===== src/rtl/vga_sync_decoder.sv =====
// ---------------------------------------------------------------------------
// vga_sync_decoder
//
// Recovers pixel coordinates and colour from a raw VGA stream (active-low
// hsync/vsync plus 3-bit RGB) sampled on pixel strobes. Sync and colour pass
// through two strobe-gated register stages. Falling edges of the synchronised
// hsync/vsync drive a column counter (hcnt) and a line counter (vcnt). A lock
// FSM accepts the timing once a full frame with correct line and frame
// lengths has been observed. The recovered row/column/colour are presented
// only while locked and inside the active window.
//
// Ports
//   clk          in   sole clock
//   rst_l        in   asynchronous active-low reset
//   pix_en       in   pixel strobe; state advances only when high
//   vga_hs_l     in   hsync, active low
//   vga_vs_l     in   vsync, active low
//   vga_rgb      in   [2:0] pixel colour {r,g,b}
//   vga_row      out  [8:0] recovered active row
//   vga_col      out  [9:0] recovered active column
//   vga_display  out  recovered pixel is active and decoder is locked
//   pix_rgb      out  [2:0] recovered colour, aligned with row/col
//   locked       out  timing lock indicator
//   frame_start  out  one-pixel pulse on a vsync falling edge
//   sync_err     out  one-pixel pulse on loss of lock
// ---------------------------------------------------------------------------
module vga_sync_decoder #(
   parameter int H_SYNC  = 96,
   parameter int H_BP    = 48,
   parameter int H_ACT   = 640,
   parameter int H_TOTAL = 800,
   parameter int V_SYNC  = 2,
   parameter int V_BP    = 33,
   parameter int V_ACT   = 480,
   parameter int V_TOTAL = 525
) (
   input  logic       clk,
   input  logic       rst_l,
   input  logic       pix_en,
   input  logic       vga_hs_l,
   input  logic       vga_vs_l,
   input  logic [2:0] vga_rgb,
   output logic [8:0] vga_row,
   output logic [9:0] vga_col,
   output logic       vga_display,
   output logic [2:0] pix_rgb,
   output logic       locked,
   output logic       frame_start,
   output logic       sync_err
);

   localparam logic [9:0] H_LAST  = 10'(H_TOTAL - 1);
   localparam logic [9:0] V_LAST  = 10'(V_TOTAL - 1);
   localparam logic [9:0] H_START = 10'(H_SYNC + H_BP);
   localparam logic [9:0] H_END   = 10'(H_SYNC + H_BP + H_ACT);
   localparam logic [9:0] V_START = 10'(V_SYNC + V_BP);
   localparam logic [9:0] V_END   = 10'(V_SYNC + V_BP + V_ACT);
   localparam logic [9:0] CNT_MAX = 10'd1023;

   typedef enum logic [1:0] {
      ST_UNLOCKED = 2'd0,
      ST_TRACK    = 2'd1,
      ST_LOCKED   = 2'd2
   } state_e;

   logic       hs_s1_q, hs_s2_q;
   logic       vs_s1_q, vs_s2_q;
   logic [2:0] rgb_s1_q, rgb_s2_q;
   logic [9:0] hcnt_q, hcnt_d;
   logic [9:0] vcnt_q, vcnt_d;
   state_e     state_q, state_d;

   logic       h_fall, v_fall;
   logic       line_ok, frame_ok, hcnt_sat;
   logic       h_act, v_act;

   // Two-stage sampling of sync and colour, advanced only on pixel strobes.
   // Sync stages reset high so no spurious edge appears after reset.
   always_ff @(posedge clk or negedge rst_l) begin
      if (!rst_l) begin
         hs_s1_q  <= 1'b1;
         hs_s2_q  <= 1'b1;
         vs_s1_q  <= 1'b1;
         vs_s2_q  <= 1'b1;
         rgb_s1_q <= 3'd0;
         rgb_s2_q <= 3'd0;
      end else if (pix_en) begin
         hs_s1_q  <= vga_hs_l;
         hs_s2_q  <= hs_s1_q;
         vs_s1_q  <= vga_vs_l;
         vs_s2_q  <= vs_s1_q;
         rgb_s1_q <= vga_rgb;
         rgb_s2_q <= rgb_s1_q;
      end
   end

   // Edge events are qualified by the strobe so that every pulse and every
   // state change derived from them is zero while pix_en is low.
   assign h_fall   = pix_en & ~hs_s1_q & hs_s2_q;
   assign v_fall   = pix_en & ~vs_s1_q & vs_s2_q;
   assign line_ok  = (hcnt_q == H_LAST);
   assign frame_ok = (vcnt_q == V_LAST);
   assign hcnt_sat = pix_en & (hcnt_q == CNT_MAX);

   // hcnt indexes the pixel held in the second colour stage, so the
   // coordinates and rgb_s2_q line up without extra delay.
   always_comb begin
      hcnt_d = hcnt_q;
      if (h_fall) begin
         hcnt_d = 10'd0;
      end else if (pix_en && (hcnt_q != CNT_MAX)) begin
         hcnt_d = hcnt_q + 10'd1;
      end
   end

   always_comb begin
      vcnt_d = vcnt_q;
      if (v_fall) begin
         vcnt_d = 10'd0;
      end else if (h_fall && (vcnt_q != CNT_MAX)) begin
         vcnt_d = vcnt_q + 10'd1;
      end
   end

   always_ff @(posedge clk or negedge rst_l) begin
      if (!rst_l) begin
         hcnt_q <= 10'd0;
         vcnt_q <= 10'd0;
      end else begin
         hcnt_q <= hcnt_d;
         vcnt_q <= vcnt_d;
      end
   end

   // Lock FSM: state register
   always_ff @(posedge clk or negedge rst_l) begin
      if (!rst_l) begin
         state_q <= ST_UNLOCKED;
      end else begin
         state_q <= state_d;
      end
   end

   // Lock FSM: next state. A bad line or a runaway hcnt drops lock from
   // both TRACK and LOCKED; a bad line takes precedence over a frame edge
   // arriving in the same pixel.
   always_comb begin
      state_d = state_q;
      unique case (state_q)
         ST_UNLOCKED: begin
            if (v_fall) state_d = ST_TRACK;
         end
         ST_TRACK: begin
            if ((h_fall && !line_ok) || hcnt_sat) begin
               state_d = ST_UNLOCKED;
            end else if (v_fall && frame_ok) begin
               state_d = ST_LOCKED;
            end
         end
         ST_LOCKED: begin
            if ((h_fall && !line_ok) || (v_fall && !frame_ok) || hcnt_sat) begin
               state_d = ST_UNLOCKED;
            end
         end
         default: state_d = ST_UNLOCKED;
      endcase
   end

   assign h_act = (hcnt_q >= H_START) && (hcnt_q < H_END);
   assign v_act = (vcnt_q >= V_START) && (vcnt_q < V_END);

   // Lock FSM: outputs. Everything is derived from registers that reset
   // asynchronously, so all outputs drop to zero as soon as rst_l falls.
   always_comb begin
      locked      = (state_q == ST_LOCKED);
      sync_err    = (state_q == ST_LOCKED) && (state_d == ST_UNLOCKED);
      frame_start = v_fall;
      vga_display = (state_q == ST_LOCKED) && h_act && v_act;
      vga_col     = 10'd0;
      vga_row     = 9'd0;
      pix_rgb     = 3'd0;
      if (vga_display) begin
         vga_col = hcnt_q - H_START;
         vga_row = 9'(vcnt_q - V_START);
         pix_rgb = rgb_s2_q;
      end
   end

endmodule

===== config.mk =====
export PLATFORM = asap7
export DESIGN_NAME = vga_sync_decoder
export DESIGN_NICKNAME = d
export VERILOG_FILES = /design/src/rtl/vga_sync_decoder.sv
export SDC_FILE = /design/constraint.sdc
export NUM_CORES = 1
export LEC_CHECK = 0
export ABC_AREA = 1
export BUFFER_PORTS_ARGS = -buffer_cell BUFx2_ASAP7_75t_R
export CAP_MARGIN = 20
export CORE_MARGIN = 0.75
export CORE_UTILIZATION = 45
export CORNER = WC
export CTS_BUF_LIST = BUFx4_ASAP7_75t_R BUFx8_ASAP7_75t_R
export CTS_CLUSTER_SIZE = 28
export DETAILED_ROUTE_END_ITERATION = 16
export PLACE_DENSITY = 0.75
export SLEW_MARGIN = 20
export SYNTH_ARGS = -nofsm -noshare
export SYNTH_HDL_FRONTEND = slang
export SYNTH_SLANG_ARGS = --single-unit

===== constraint.sdc =====
# times in ps, capacitances in fF
create_clock -name clk -period 430 [get_ports clk]
set_input_delay 86 -clock clk [delete_from_list [all_inputs] [get_ports clk]]
set_output_delay 86 -clock clk [all_outputs]
set_load 1 [all_outputs]

# ---- Word level (Yosys, flattened, before mapping)
# Index checks and enable logic that the tools add are counted.
dict set report word_totals {
  register_bits 32
  word_cells 62
  input_bits 8
  output_inout_bits 26
}
dict set report op_classes {
  eq_ne 7
  n_reduce_logical 19
  bitwise 7
  order_cmp 4
  addsub 4
  mux 12
}
# cell n
set op_table {}
lappend op_table {{2-to-1 mux 10 bit} 5}
lappend op_table {{equality test 10 bit, second input constant} 3}
lappend op_table {{adder 10 x 1 -> 10 bit, second input constant} 2}
lappend op_table {{< comparator 10 bit, second input constant} 2}
lappend op_table {{!= test 10 bit, second input constant} 2}
lappend op_table {{greater-or-equal comparator 10 x 6 -> 1 bit, second input constant} 1}
lappend op_table {{greater-or-equal comparator 10 x 8 -> 1 bit, second input constant} 1}
lappend op_table {{logical AND 1 bit} 10}
lappend op_table {{subtractor 10 x 8 -> 10 bit, second input constant} 1}
lappend op_table {{2-to-1 mux 9 bit} 1}
lappend op_table {{subtractor 9 x 6 -> 9 bit, second input constant} 1}
lappend op_table {{2-to-1 mux 2 bit} 4}
lappend op_table {{one-hot mux 2 bit (3 select lines)} 1}
lappend op_table {{AND 1 bit} 5}
lappend op_table {{zero test 2 bit} 2}
lappend op_table {{nonzero test 2 bit} 2}
lappend op_table {{logical OR 1 bit} 3}
lappend op_table {{2-to-1 mux 3 bit} 1}
lappend op_table {{equality test 2 x 1 -> 1 bit, second input constant} 1}
lappend op_table {{equality test 2 bit, second input constant} 1}
lappend op_table {{zero test 1 bit} 2}
lappend op_table {{NOT 1 bit} 2}

# ---- Depth between registers and ports, before layout
# Gate-level depths: netlist (run 1).
dict set report depth {
  word_depth 10
  depth_mapped 8
}

# ---- Worst setup path before layout (run 1)
# No wires, ideal clock.
dict set report synth_path {
  path_kind {reg2out}
  from {register vcnt_q[0]}
  to {output port pix_rgb[0]}
  t_arrival_ps 400.8
  n_path_buf 1
  slack_ps -56.8
  t_required_ps 344.0
  stages_incl_launch_ff 9
  cell_sequence {DFFASRHQNx1 INVx1 AO21x1 NOR2x1 AO21x2 NAND2x2 NAND3x2 BUFx12f NOR2x1}
}
dict set report synth_via {
  elab_chain_len 4
  elab_cells_between_ends 5
}
# item line_no
set synth_lines {}
lappend synth_lines {{start: declaration} 70} ;# logic [9:0] vcnt_q, vcnt_d;
lappend synth_lines {{start signal: assignment} 131} ;# vcnt_q <= vcnt_d;
lappend synth_lines {{greater-or-equal comparator 10 x 6 -> 1 bit or < comparator 10 bit (tied branches)} 170} ;# assign v_act = (vcnt_q >= V_START) && (vcnt_q < V_END);
lappend synth_lines {{logical AND 1 bit (*)} 170}
lappend synth_lines {{logical AND 1 bit (*)} 178} ;# vga_display = (state_q == ST_LOCKED) && h_act && v_act;
lappend synth_lines {{2-to-1 mux 3 bit (*)} 182} ;# if (vga_display) begin
lappend synth_lines {{end: declaration} 46} ;# output logic [2:0] pix_rgb,
# Mark *: on every way between the ends. The rest lies on a longest branch, timed or not.

# ---- Worst setup path in the final report (run 1)
dict set report layout_path {
  from {register vcnt_q[1]}
  to {output port vga_row[7]}
}
dict set report layout_via {
  elab_chain_len 4
  elab_cells_between_ends 6
}
# item line_no
set layout_lines {}
lappend layout_lines {{greater-or-equal comparator 10 x 6 -> 1 bit or < comparator 10 bit (tied branches)} 170}
lappend layout_lines {{logical AND 1 bit} 170}
lappend layout_lines {{logical AND 1 bit} 178}
lappend layout_lines {{2-to-1 mux 9 bit (*)} 182}
lappend layout_lines {{end: declaration} 43} ;# output logic [8:0] vga_row,
# Marks and branches as above.

==> out/metrics.yaml, run 1 <==
cts_tree: "built"
fmax_mhz: 1840
fin_crit_ps: 544
end_kind: "output pin"
grtUsageTotal_pct: 7.30
firstDrtPassIters: 3
syn2layout_area_growth_pct: 35.6
setup_tns_ps: -2628
multi_input_area_um2: 19.6
status: "finished with violations"
placementRows: 31
synth_area_um2: 34.0
pwr-share-seq_pct: 32.9
grt_max_degree: 23
clockBufferDepth: 2
antenna_cells: 0
place_congestion: 0.545
cts_sinks: 32
ios: 34
rsz0062_at_grt: "yes"
grt_pass1_vias: 2355
h-tree-depth: 2
min_period_over_period_pct: 127
critPathKind: "register to output pin"
die_x_um: 10.2
synth_seq_cells: 32
crit_arrival_ps: 458
worstReg2RegStart: "vcnt_q[1]"
numCtsBuffers: 5
setup_violations: 26
cts.reportedPaths.clkPinSlew_ps: 31
die_h_um: 10.2
ff_latch_area_um2: 12.1
clk_latency_ps: 78
power_mw: 0.211
core-area_um2: 72.3
hp-class: "input pin to asynchronous set/reset pin"
dieArea_um2: 104
worstPathMaxFanout: 4
drv_cap: 0
worstPathRequired_ps: 344
wl_per_cell_um: 1.29
clock-root-buffer: "BUFx4"
dp_hpwl_um: 482
violations: "negative setup slack"
synthFlopType: "DFFASRHQNx1"
postPlaceCellArea_um2: 43.7
gr-total-overflow: 0
drv_slew: 0
final_hold_viol_count: 0
cts_hold_buffers: 0
clkPwrFrac_pct: 21.7
ys_types: 30
tightestPinTransition_ps: 156
setup_ws_ps: -114
ir_drop_mv: 1.20
synthArstFlopShare_pct: 100
p_int_mw: 0.133
synth.avg_cell_area_um2: 0.137
worstSetupStartpoint: "vcnt_q[1]"
reg2reg_setup_slack_ps: -4
finClkSkew_ps: 5.04
via_count: 2517
power.net_switching_mw: 0.0772
first_iter_violations: 9
design_area_um2: 46.1
swShare_pct: 36.6
powerDensity_nw_per_um2: 4570
synthCells: 249
drt_wl_total_um: 587
grt_pass1_wl_um: 964
ys_warn_count: 1
post-route-drc-count: 0
start_util_pct: 47.1
pwr-share-comb_pct: 45.5
slew_headroom_pct: 51.1
fill_cells: 386
nets: 400
synth-seq-area-share_pct: 35.6
routed_via_density: 5.53
postRouteAntennaNets: 0
crit_path_start_kind: "register"
leakage_nw: 603
drive_gt1_share_pct: 42.5
io_buffers: 33
[synthesized netlist by cell type, types with 3 or more instances]
cell         instances  area, um2
XOR2x2              16       2.57
AND2x2               9      0.787
AND3x1               4      0.350
NOR2x1              50       4.37
OAI22x1              4      0.583
OR3x1                4      0.350
OAI21x1             18       2.10
AO21x1              11      0.962
NAND2x1             22       1.92
NOR2x2               4      0.583
NAND2x2              3      0.437
AOI21x1             14       1.63
INVx1               30       1.31
NAND3x1              6      0.962
OA21x2               4      0.408
DFFASRHQNx1         32       12.1
[cells in the final DEF, fill, tap and decap left out, types with 2 or more instances in the layout]
cell / n
AND2x2: 9
AND3x1: 2
AND3x2: 2
AND4x1: 2
AO21x1: 11
AOI21x1: 14
BUFx2: 83
BUFx3: 22
BUFx4: 5
BUFx6f: 6
DFFASRHQNx1: 32
INVx1: 29
INVx2: 3
NAND2x1: 20
NAND2x2: 5
NAND3x1: 6
NAND3x2: 2
NOR2x1: 49
NOR2x2: 5
OA21x2: 4
OAI21x1: 18
OAI22x1: 4
OR3x1: 4
TIEHIx1: 32
XOR2x2: 16
[metal layers]
layer / vias up / wire length [um] / GRT usage [%]
M5: 0 / 12 / 1.89
M6: 0 / 0 / 0
M3: 103 / 302 / 15.3
M4: 21 / 51 / 2.02
M1: 1040 / - / -
M7: - / 0 / 0
M2: 1353 / 219 / 16.3
[worst max-delay path, stage by stage, from the launching register on]
cell and delay (ps):
DFFASRHQNx1 98, INVx1 29, AO21x1 45, NOR2x1 24
AO21x2 48, BUFx6f 34, NAND2x2 15, XOR2x2 42
NOR2x1 17, BUFx3 27
[cell type report]
class                           instances  share of cell area (%)
Tie cell                               32                    3.03
Inverter                               32                    3.29
Multi-Input combinational cell        178                    42.6
Sequential cell                        32                    26.3
Clock inverter                          2                   0.253
Tap cell                               62                    3.92
Clock buffer                            6                    1.48
Timing Repair Buffer                  111                    19.2
[path summary, 6_finish.rpt]
path | end | cells after the start
max | vga_row[7] | 9
min | hcnt_q[3] | 1
max reg2reg | vcnt_q[5] | 11
min reg2reg | rgb_s2_q[0] | 1
max in group asynchronous | vcnt_q[9] | 2
min in group clk | rgb_s1_q[1] | 2
[flip-flops by register name, indices dropped and copies added (netlist names)]
register	count
hs_s2_q	1
vs_s2_q	1
state_q	2
rgb_s1_q	3
rgb_s2_q	3
vs_s1_q	1
vcnt_q	10
hs_s1_q	1
hcnt_q	10
[stage by stage]
stage	utilization (%)	hold slack [ps]	instances	worst slack, ps
floorplan	-	43.2	280	-42.7
global placement	60.4	88.2	432	-20.6
detailed placement	60.4	87.1	432	-29.2
CTS	62.8	28.0	446	-110
global route	63.8	26.3	455	-132
finish	63.8	26.0	455	-114
[what timing repair did]
| action | in CTS | in global routing |
|---|---|---|
| pin swaps | 5 | 7 |
| gates cloned | 0 | 1 |
| setup buffers | 6 | 8 |
| gates resized for setup | 22 | 3 |
| setup endpoints to repair | 24 | 33 |
[power groups by stage]
stage	clock, mW	sequential [mW]	combinational [mW]
after floorplan	0	0.0745	0.0598
after global placement	0	0.0703	0.0894
after detailed placement	0	0.0706	0.0909
after CTS	0.0464	0.0693	0.0943
after global routing	0.0489	0.0700	0.101
final	0.0457	0.0693	0.0959
[kinds of logic (layout without fill, tap and decap cells)]
logic type / after synthesis / after routing / synth area share (%)
AOI/OAI and AO/OA: 53 / 53 / 17.4
other: 1 / 32 / 0.129
xor gates and xnor gates: 16 / 16 / 7.54
and+or+nand+nor: 109 / 109 / 32.1
buffers and inverters: 38 / 151 / 7.11
DFF: 32 / 32 / 35.6
No activity file was read; power rests on OpenSTA's default activity.
==> run 2, diff against run 1 <==
--- a/config.mk
+++ b/config.mk
@@ -6,7 +6,7 @@
 export NUM_CORES = 1
 export LEC_CHECK = 0
 export ABC_AREA = 1
-export BUFFER_PORTS_ARGS = -buffer_cell BUFx2_ASAP7_75t_R
+export BUFFER_PORTS_ARGS = -buffer_cell BUFx4_ASAP7_75t_R
 export CAP_MARGIN = 20
 export CORE_MARGIN = 0.75
 export CORE_UTILIZATION = 45
==> run 2 against run 1 <==
Compared with the run above:
- largest power group unchanged
- register-to-register slack improved by 4 ps
- clock power is 9.6% higher
- the run still ends with negative setup slack unresolved
- total power rose by 3.9%
- clock skew decreased by 0.71 ps
==> out/metrics.yaml, run 2 (synthesis gave the netlist of run 1 again) <==
cts.reportedPaths.clkPinSlew_ps: 29  # was 31 ps
slew_headroom_pct: 61.7  # was 51.1%
grt_pass1_wl_um: 1030  # was 964 um
numCtsBuffers: 5  # unchanged
powerDensity_nw_per_um2: 4460  # was 4570 nW/um2
fmax_mhz: 1830  # was 1840 MHz
post-route-drc-count: 0  # unchanged
h-tree-depth: 2  # unchanged
via_count: 2553  # was 2517
finClkSkew_ps: 4.33  # was 5.04 ps
clock-root-buffer: "BUFx4"  # unchanged
dieArea_um2: 104  # unchanged
fin_crit_ps: 547  # was 544 ps
die_h_um: 10.2  # unchanged
syn2layout_area_growth_pct: 44.6  # was 35.6%
ff_latch_area_um2: 12.1  # unchanged
core-area_um2: 72.3  # unchanged
place_congestion: 0.547  # was 0.545
dp.cells: 441  # was 432
status: "finished with violations"  # unchanged
final_common_cell: "BUFx2"  # unchanged
worstPathRequired_ps: 344  # about the same
reg.largest.list: "hcnt_q: 10 flops, vcnt_q: 10 flops"  # unchanged
min_period_over_period_pct: 127  # about the same
crit_path_start_kind: "register"  # unchanged
gr-total-overflow: 0  # unchanged
drt_wl_total_um: 606  # was 587 um
ios: 34  # unchanged
worstPathMaxFanout: 9  # was 4
drv_cap: 0  # unchanged
clk_latency_ps: 77  # was 78 ps
ir_drop_mv: 1.35  # was 1.20 mV
start_util_pct: 47.1  # unchanged
tightestPinTransition_ps: 122  # was 156 ps
critPathKind: "register to output pin"  # unchanged
final_hold_viol_count: 0  # unchanged
cts_sinks: 32  # unchanged
firstDrtPassIters: 4  # was 3
hp-class: "input pin to asynchronous set/reset pin"  # unchanged
antenna_cells: 0  # unchanged
crit_arrival_ps: 461  # was 458 ps
end_kind: "output pin"  # unchanged
placementRows: 31  # unchanged
drv_slew: 0  # unchanged
first_iter_violations: 36  # was 9
leakage_nw: 695  # was 603 nW
die_x_um: 10.2  # unchanged
grt_max_degree: 33  # was 23
dp_hpwl_um: 481  # was 482 um
setup_violations: 24  # was 26
nets: 415  # was 400
final_cell_mix: "BUFx2 (77), NOR2x1 (48), DFFASRHQNx1 (32), TIEHIx1 (32), INVx1 (28)"  # was BUFx2 (83), NOR2x1 (49), DFFASRHQNx1 (32), TIEHIx1 (32), INVx1 (29)
wl_per_cell_um: 1.29  # about the same
io_buffers: 33  # unchanged
cts_tree: "built"  # unchanged
setup_tns_ps: -2653  # was -2628 ps
rsz0062_at_grt: "yes"  # unchanged
grt_pass1_vias: 2484  # was 2355
grtUsageTotal_pct: 7.70  # was 7.30%
drive_gt1_share_pct: 45.8  # was 42.5%
clockBufferDepth: 2  # unchanged
fin_cells: 470  # was 455
postRouteAntennaNets: 0  # unchanged
multi_input_area_um2: 20.1  # was 19.6 um2
violations: "negative setup slack"  # unchanged
fill_cells: 359  # was 386
routed_via_density: 5.43  # was 5.53
setup_ws_ps: -117  # was -114 ps
[run 2: path summary, 6_finish.rpt]
kind | from | endpoint | slack (ps) | cells past startpoint
setup / recovery | hcnt_q[4] | vga_col[3] | -117 | 9
hold / removal | rst_l | hcnt_q[3] | 25 | 1
setup reg to reg | vcnt_q[3] | vcnt_q[8] | 0.6 | 11
hold reg to reg | rgb_s2_q[1] | rgb_s2_q[1] | 88 | 1
max in group asynchronous | rst_l | hs_s2_q | 335 | 1
min in group clk | vga_vs_l | vs_s1_q | 48 | 2
[run 2: layout make-up]
cell class,instances,area share (%)
multi-input cells,178,40.9
repair buffers,126,23.0
clock buffers,8,1.81
tie cells,32,2.85
flip-flops and latches,32,24.7
well taps,62,3.68
inverters,32,3.11
[run 2: critical path: stages, from the launching register on]
cell	delay, ps
DFFASRHQNx1	99
NAND2x1	38
INVx1	22
AO21x1	40
NAND2x1	23
OA21x2	44
NAND3x2	23
BUFx6f	40
NOR2x1	17
BUFx4	35
[run 2: power by group]
part / internal [mW] / leakage (nW) / total [mW] / switching [mW]
Combinational: 0.0494 / 612 / 0.0997 / 0.0497
Clock: 0.0289 / 14.9 / 0.0501 / 0.0212
Sequential: 0.0630 / 67.8 / 0.0694 / 0.00635
Total: 0.141 / 695 / 0.219 / 0.0773
[run 2: per-layer routing]
| metal | global-route usage (%) | up-vias | routed length, um |
|---|---|---|---|
| M1 | - | 1070 | - |
| M2 | 17.2 | 1370 | 235 |
| M3 | 16.2 | 95 | 313 |
| M4 | 1.94 | 18 | 42 |
| M5 | 1.93 | 0 | 15 |
| M6 | 0 | 0 | 0 |
| M7 | 0 | - | 0 |
[run 2: through the flow]
| stage | hold WS [ps] | total power [mW] | setup slack (ps) | instance area [um2] | util (%) |
|---|---|---|---|---|---|
| 3_5_place_dp | 87.1 | 0.164 | -31.7 | 45.6 | 63.0 |
| 3_3_place_gp | 88.2 | 0.162 | -28.0 | 45.6 | 63.0 |
| 4_1_cts | 25.7 | 0.219 | -116 | 48.0 | 66.3 |
| 6_report | 24.7 | 0.219 | -117 | 49.2 | 68.0 |
| 2_1_floorplan | 43.2 | 0.134 | -42.7 | 35.4 | - |
| 5_1_grt | 23.8 | 0.228 | -141 | 49.2 | 68.0 |
[run 2: repair_timing]
| action | CTS | global route |
|---|---|---|
| hold buffers | 0 | 0 |
| endpoints found under the setup margin | 30 | 39 |
| setup buffers | 9 | 11 |
| pin swaps | 8 | 9 |
| gates cloned | 0 | 1 |
| gates resized for setup | 26 | 8 |
| hold endpoints to repair | 0 | 0 |
==> run 3, diff against run 2 <==
--- a/config.mk
+++ b/config.mk
@@ -7,14 +7,16 @@
 export LEC_CHECK = 0
 export ABC_AREA = 1
 export BUFFER_PORTS_ARGS = -buffer_cell BUFx4_ASAP7_75t_R
-export CAP_MARGIN = 20
+export CAP_MARGIN = 25
+export CELL_PAD_IN_SITES_DETAIL_PLACEMENT = 0
+export CELL_PAD_IN_SITES_GLOBAL_PLACEMENT = 2
 export CORE_MARGIN = 0.75
-export CORE_UTILIZATION = 45
+export CORE_UTILIZATION = 36
 export CORNER = WC
 export CTS_BUF_LIST = BUFx4_ASAP7_75t_R BUFx8_ASAP7_75t_R
 export CTS_CLUSTER_SIZE = 28
 export DETAILED_ROUTE_END_ITERATION = 16
-export PLACE_DENSITY = 0.75
+export PLACE_DENSITY = 0.86
 export SLEW_MARGIN = 20
 export SYNTH_ARGS = -nofsm -noshare
 export SYNTH_HDL_FRONTEND = slang
==> run 3 against run 2 <==
Compared with the run above:
- the flow still finishes with violations (negative setup slack)
- sequential share of layout area shrank 1.0 points
- sequential power is essentially flat
- clock power grew 5.0%
- total power grew 3.3%
- non-clock buffer count grew 2
- combinational power grew 5%
- clock-buffer cell count is the same
- cell count grew 2.1%
==> out/metrics.yaml, run 3 (synthesis gave the netlist of run 1 again) <==
status: "finished with violations"  # unchanged
violations: "negative setup slack"  # unchanged
grt_max_degree: 33  # unchanged
start_util_pct: 37.3  # was 47.1%
final_cell_mix: "BUFx2 (69), DFFASRHQNx1 (32), TIEHIx1 (32)"  # was BUFx2 (77), NOR2x1 (48), DFFASRHQNx1 (32), TIEHIx1 (32), INVx1 (28)
antenna_cells: 0  # unchanged
cts_sinks: 32  # unchanged
cp_top_family: "simple AND/OR/NAND/NOR gates"  # unchanged
r2r_cells: 12  # was 11
critPathKind: "register to output pin"  # unchanged
cts_hold_buffers: 0  # unchanged
path_depth: 9  # unchanged
drv_slew: 0  # unchanged
reg.largest.list: "hcnt_q: 10 flops, vcnt_q: 10 flops"  # unchanged
clock-root-buffer: "BUFx4"  # unchanged
ios: 34  # unchanged
leakage_nw: 778  # was 695 nW
numCtsBuffers: 5  # unchanged
cp_common_cell: "NAND2x1"  # unchanged
dp.cells: 447  # was 441
h-tree-depth: 2  # unchanged
first_iter_violations: 54  # was 36
finClkSkew_ps: 5.60  # was 4.33 ps
max_stage_delay_ps: 101  # was 99 ps
clk_latency_ps: 79  # was 77 ps
worstPathRequired_ps: 344  # about the same
wl_per_cell_um: 1.36  # was 1.29 um
nets: 417  # was 415
slew_headroom_pct: 57.1  # was 61.7%
cts.reportedPaths.clkPinSlew_ps: 32  # was 29 ps
grtUsageTotal_pct: 6.57  # was 7.70%
end_kind: "output pin"  # unchanged
min_period_over_period_pct: 128  # was 127%
crit_path_start_kind: "register"  # unchanged
die_x_um: 11.2  # was 10.2 um
final_common_cell: "BUFx2"  # unchanged
path_cells: "NAND2x1, INVx1, AO21x1, NAND2x1, OA21x2, NAND3x2, BUFx6f, NOR2x1, BUFx4f"  # was NAND2x1, INVx1, AO21x1, NAND2x1, OA21x2, NAND3x2, BUFx6f, NOR2x1, BUFx4
syn2layout_area_growth_pct: 50.6  # was 44.6%
routed_via_density: 5.51  # was 5.43
crit_arrival_ps: 466  # was 461 ps
slowest_stage: "DFFASRHQNx1"  # unchanged
cp_num_buf_inv: 3  # unchanged
placementRows: 35  # was 31
io_buffers: 33  # unchanged
final_util_pct: 56.1  # was 68.0%
pre_cts_ws_ps: -38.0  # was -31.7 ps
tightestPinTransition_ps: 137  # was 122 ps
grt_pass1_vias: 2467  # was 2484
hp-class: "input pin to asynchronous set/reset pin"  # unchanged
post-route-drc-count: 0  # unchanged
fin_cells: 480  # was 470
postRouteAntennaNets: 0  # unchanged
clockBufferDepth: 2  # unchanged
drive_gt1_share_pct: 50.5  # was 45.8%
ir_drop_mv: 1.34  # was 1.35 mV
fin_crit_ps: 552  # was 547 ps
dieArea_um2: 126  # was 104 um2
drv_cap: 0  # unchanged
grt_pass1_wl_um: 1080  # was 1030 um
die_h_um: 11.2  # was 10.2 um
core-area_um2: 91.3  # was 72.3 um2
worstPathMaxFanout: 5  # was 9
final_hold_viol_count: 0  # unchanged
fmax_mhz: 1810  # was 1830 MHz
dp_hpwl_um: 483  # was 481 um
via_count: 2647  # was 2553
place_congestion: 0.535  # was 0.547
drt_wl_total_um: 653  # was 606 um
powerDensity_nw_per_um2: 4420  # was 4460 nW/um2
setup_ws_ps: -122  # was -117 ps
fill_cells: 472  # was 359
rsz0062_at_grt: "yes"  # unchanged
gr-total-overflow: 0  # unchanged
setup_violations: 33  # was 24
cts_tree: "built"  # unchanged
firstDrtPassIters: 3  # was 4
## run 3: cell types whose count changed in the layout (fill, tap and decap cells not counted), moves of 2 or more
cell / change
NAND2x1: +3
BUFx3: +11
AND3x4: -2
BUFx4f: -8
NOR2x1: -21
BUFx4: -10
AND3x2: +2
NOR2x2: +21
BUFx6f: +16
NAND2x2: -3
BUFx2: -8
## run 3: metal layers
metal	global-route usage, %	up-vias	share of wire (%)	wire (um)
M1	-	1074	-	-
M2	15.7	1443	42	272
M4	1.75	26	6.4	42
M7	0	-	0	0
M3	12.7	104	49	321
M6	0	0	0	0
M5	1.81	0	2.6	17
## run 3: final cells by class
class / instances / area (um2) / share of cell area (%)
Clock buffer: 8 / 0.889 / 1.73
Inverter: 32 / 1.55 / 3.01
Multi-Input combinational cell: 178 / 20.9 / 40.8
Sequential cell: 32 / 12.1 / 23.7
Tap cell: 70 / 2.04 / 3.98
Tie cell: 32 / 1.40 / 2.73
Timing Repair Buffer: 128 / 12.3 / 24.0
## run 3: power breakdown
group          switching [mW]  internal [mW]  total, mW
Combinational          0.0531         0.0508      0.105
Clock                  0.0237         0.0289     0.0526
Sequential            0.00627         0.0629     0.0693
Total                  0.0831          0.143      0.227
## run 3: worst paths after layout
path | start | endpoint | slack, ps
max in group asynchronous | rst_l | vs_s2_q | 337
min reg2reg | rgb_s2_q[0] | rgb_s2_q[0] | 91
max | hcnt_q[4] | pix_rgb[0] | -122
min | rst_l | rgb_s1_q[1] | 26
min in group clk | vga_vs_l | vs_s1_q | 46
max reg2reg | vcnt_q[3] | vcnt_q[6] | -26
## run 3: per-stage QoR
stage          hold slack (ps)  TNS (ps)  power, mW  area [um2]
6_report                  26.4     -2941      0.227        51.3
3_3_place_gp              85.2      -644      0.163        45.4
4_1_cts                   27.1     -2846      0.222        49.0
5_1_grt                   27.6     -3549      0.236        51.3
3_5_place_dp              86.2      -747      0.164        45.4
2_1_floorplan             43.2      -895      0.134        35.4
## run 3: repair_timing
item | 4_1_cts | 5_1_grt
pin swaps | 21 | 31
setup endpoints to repair | 25 | 34
resized for setup | 60 | 36
setup buffers | 12 | 16
cloned | 1 | 1
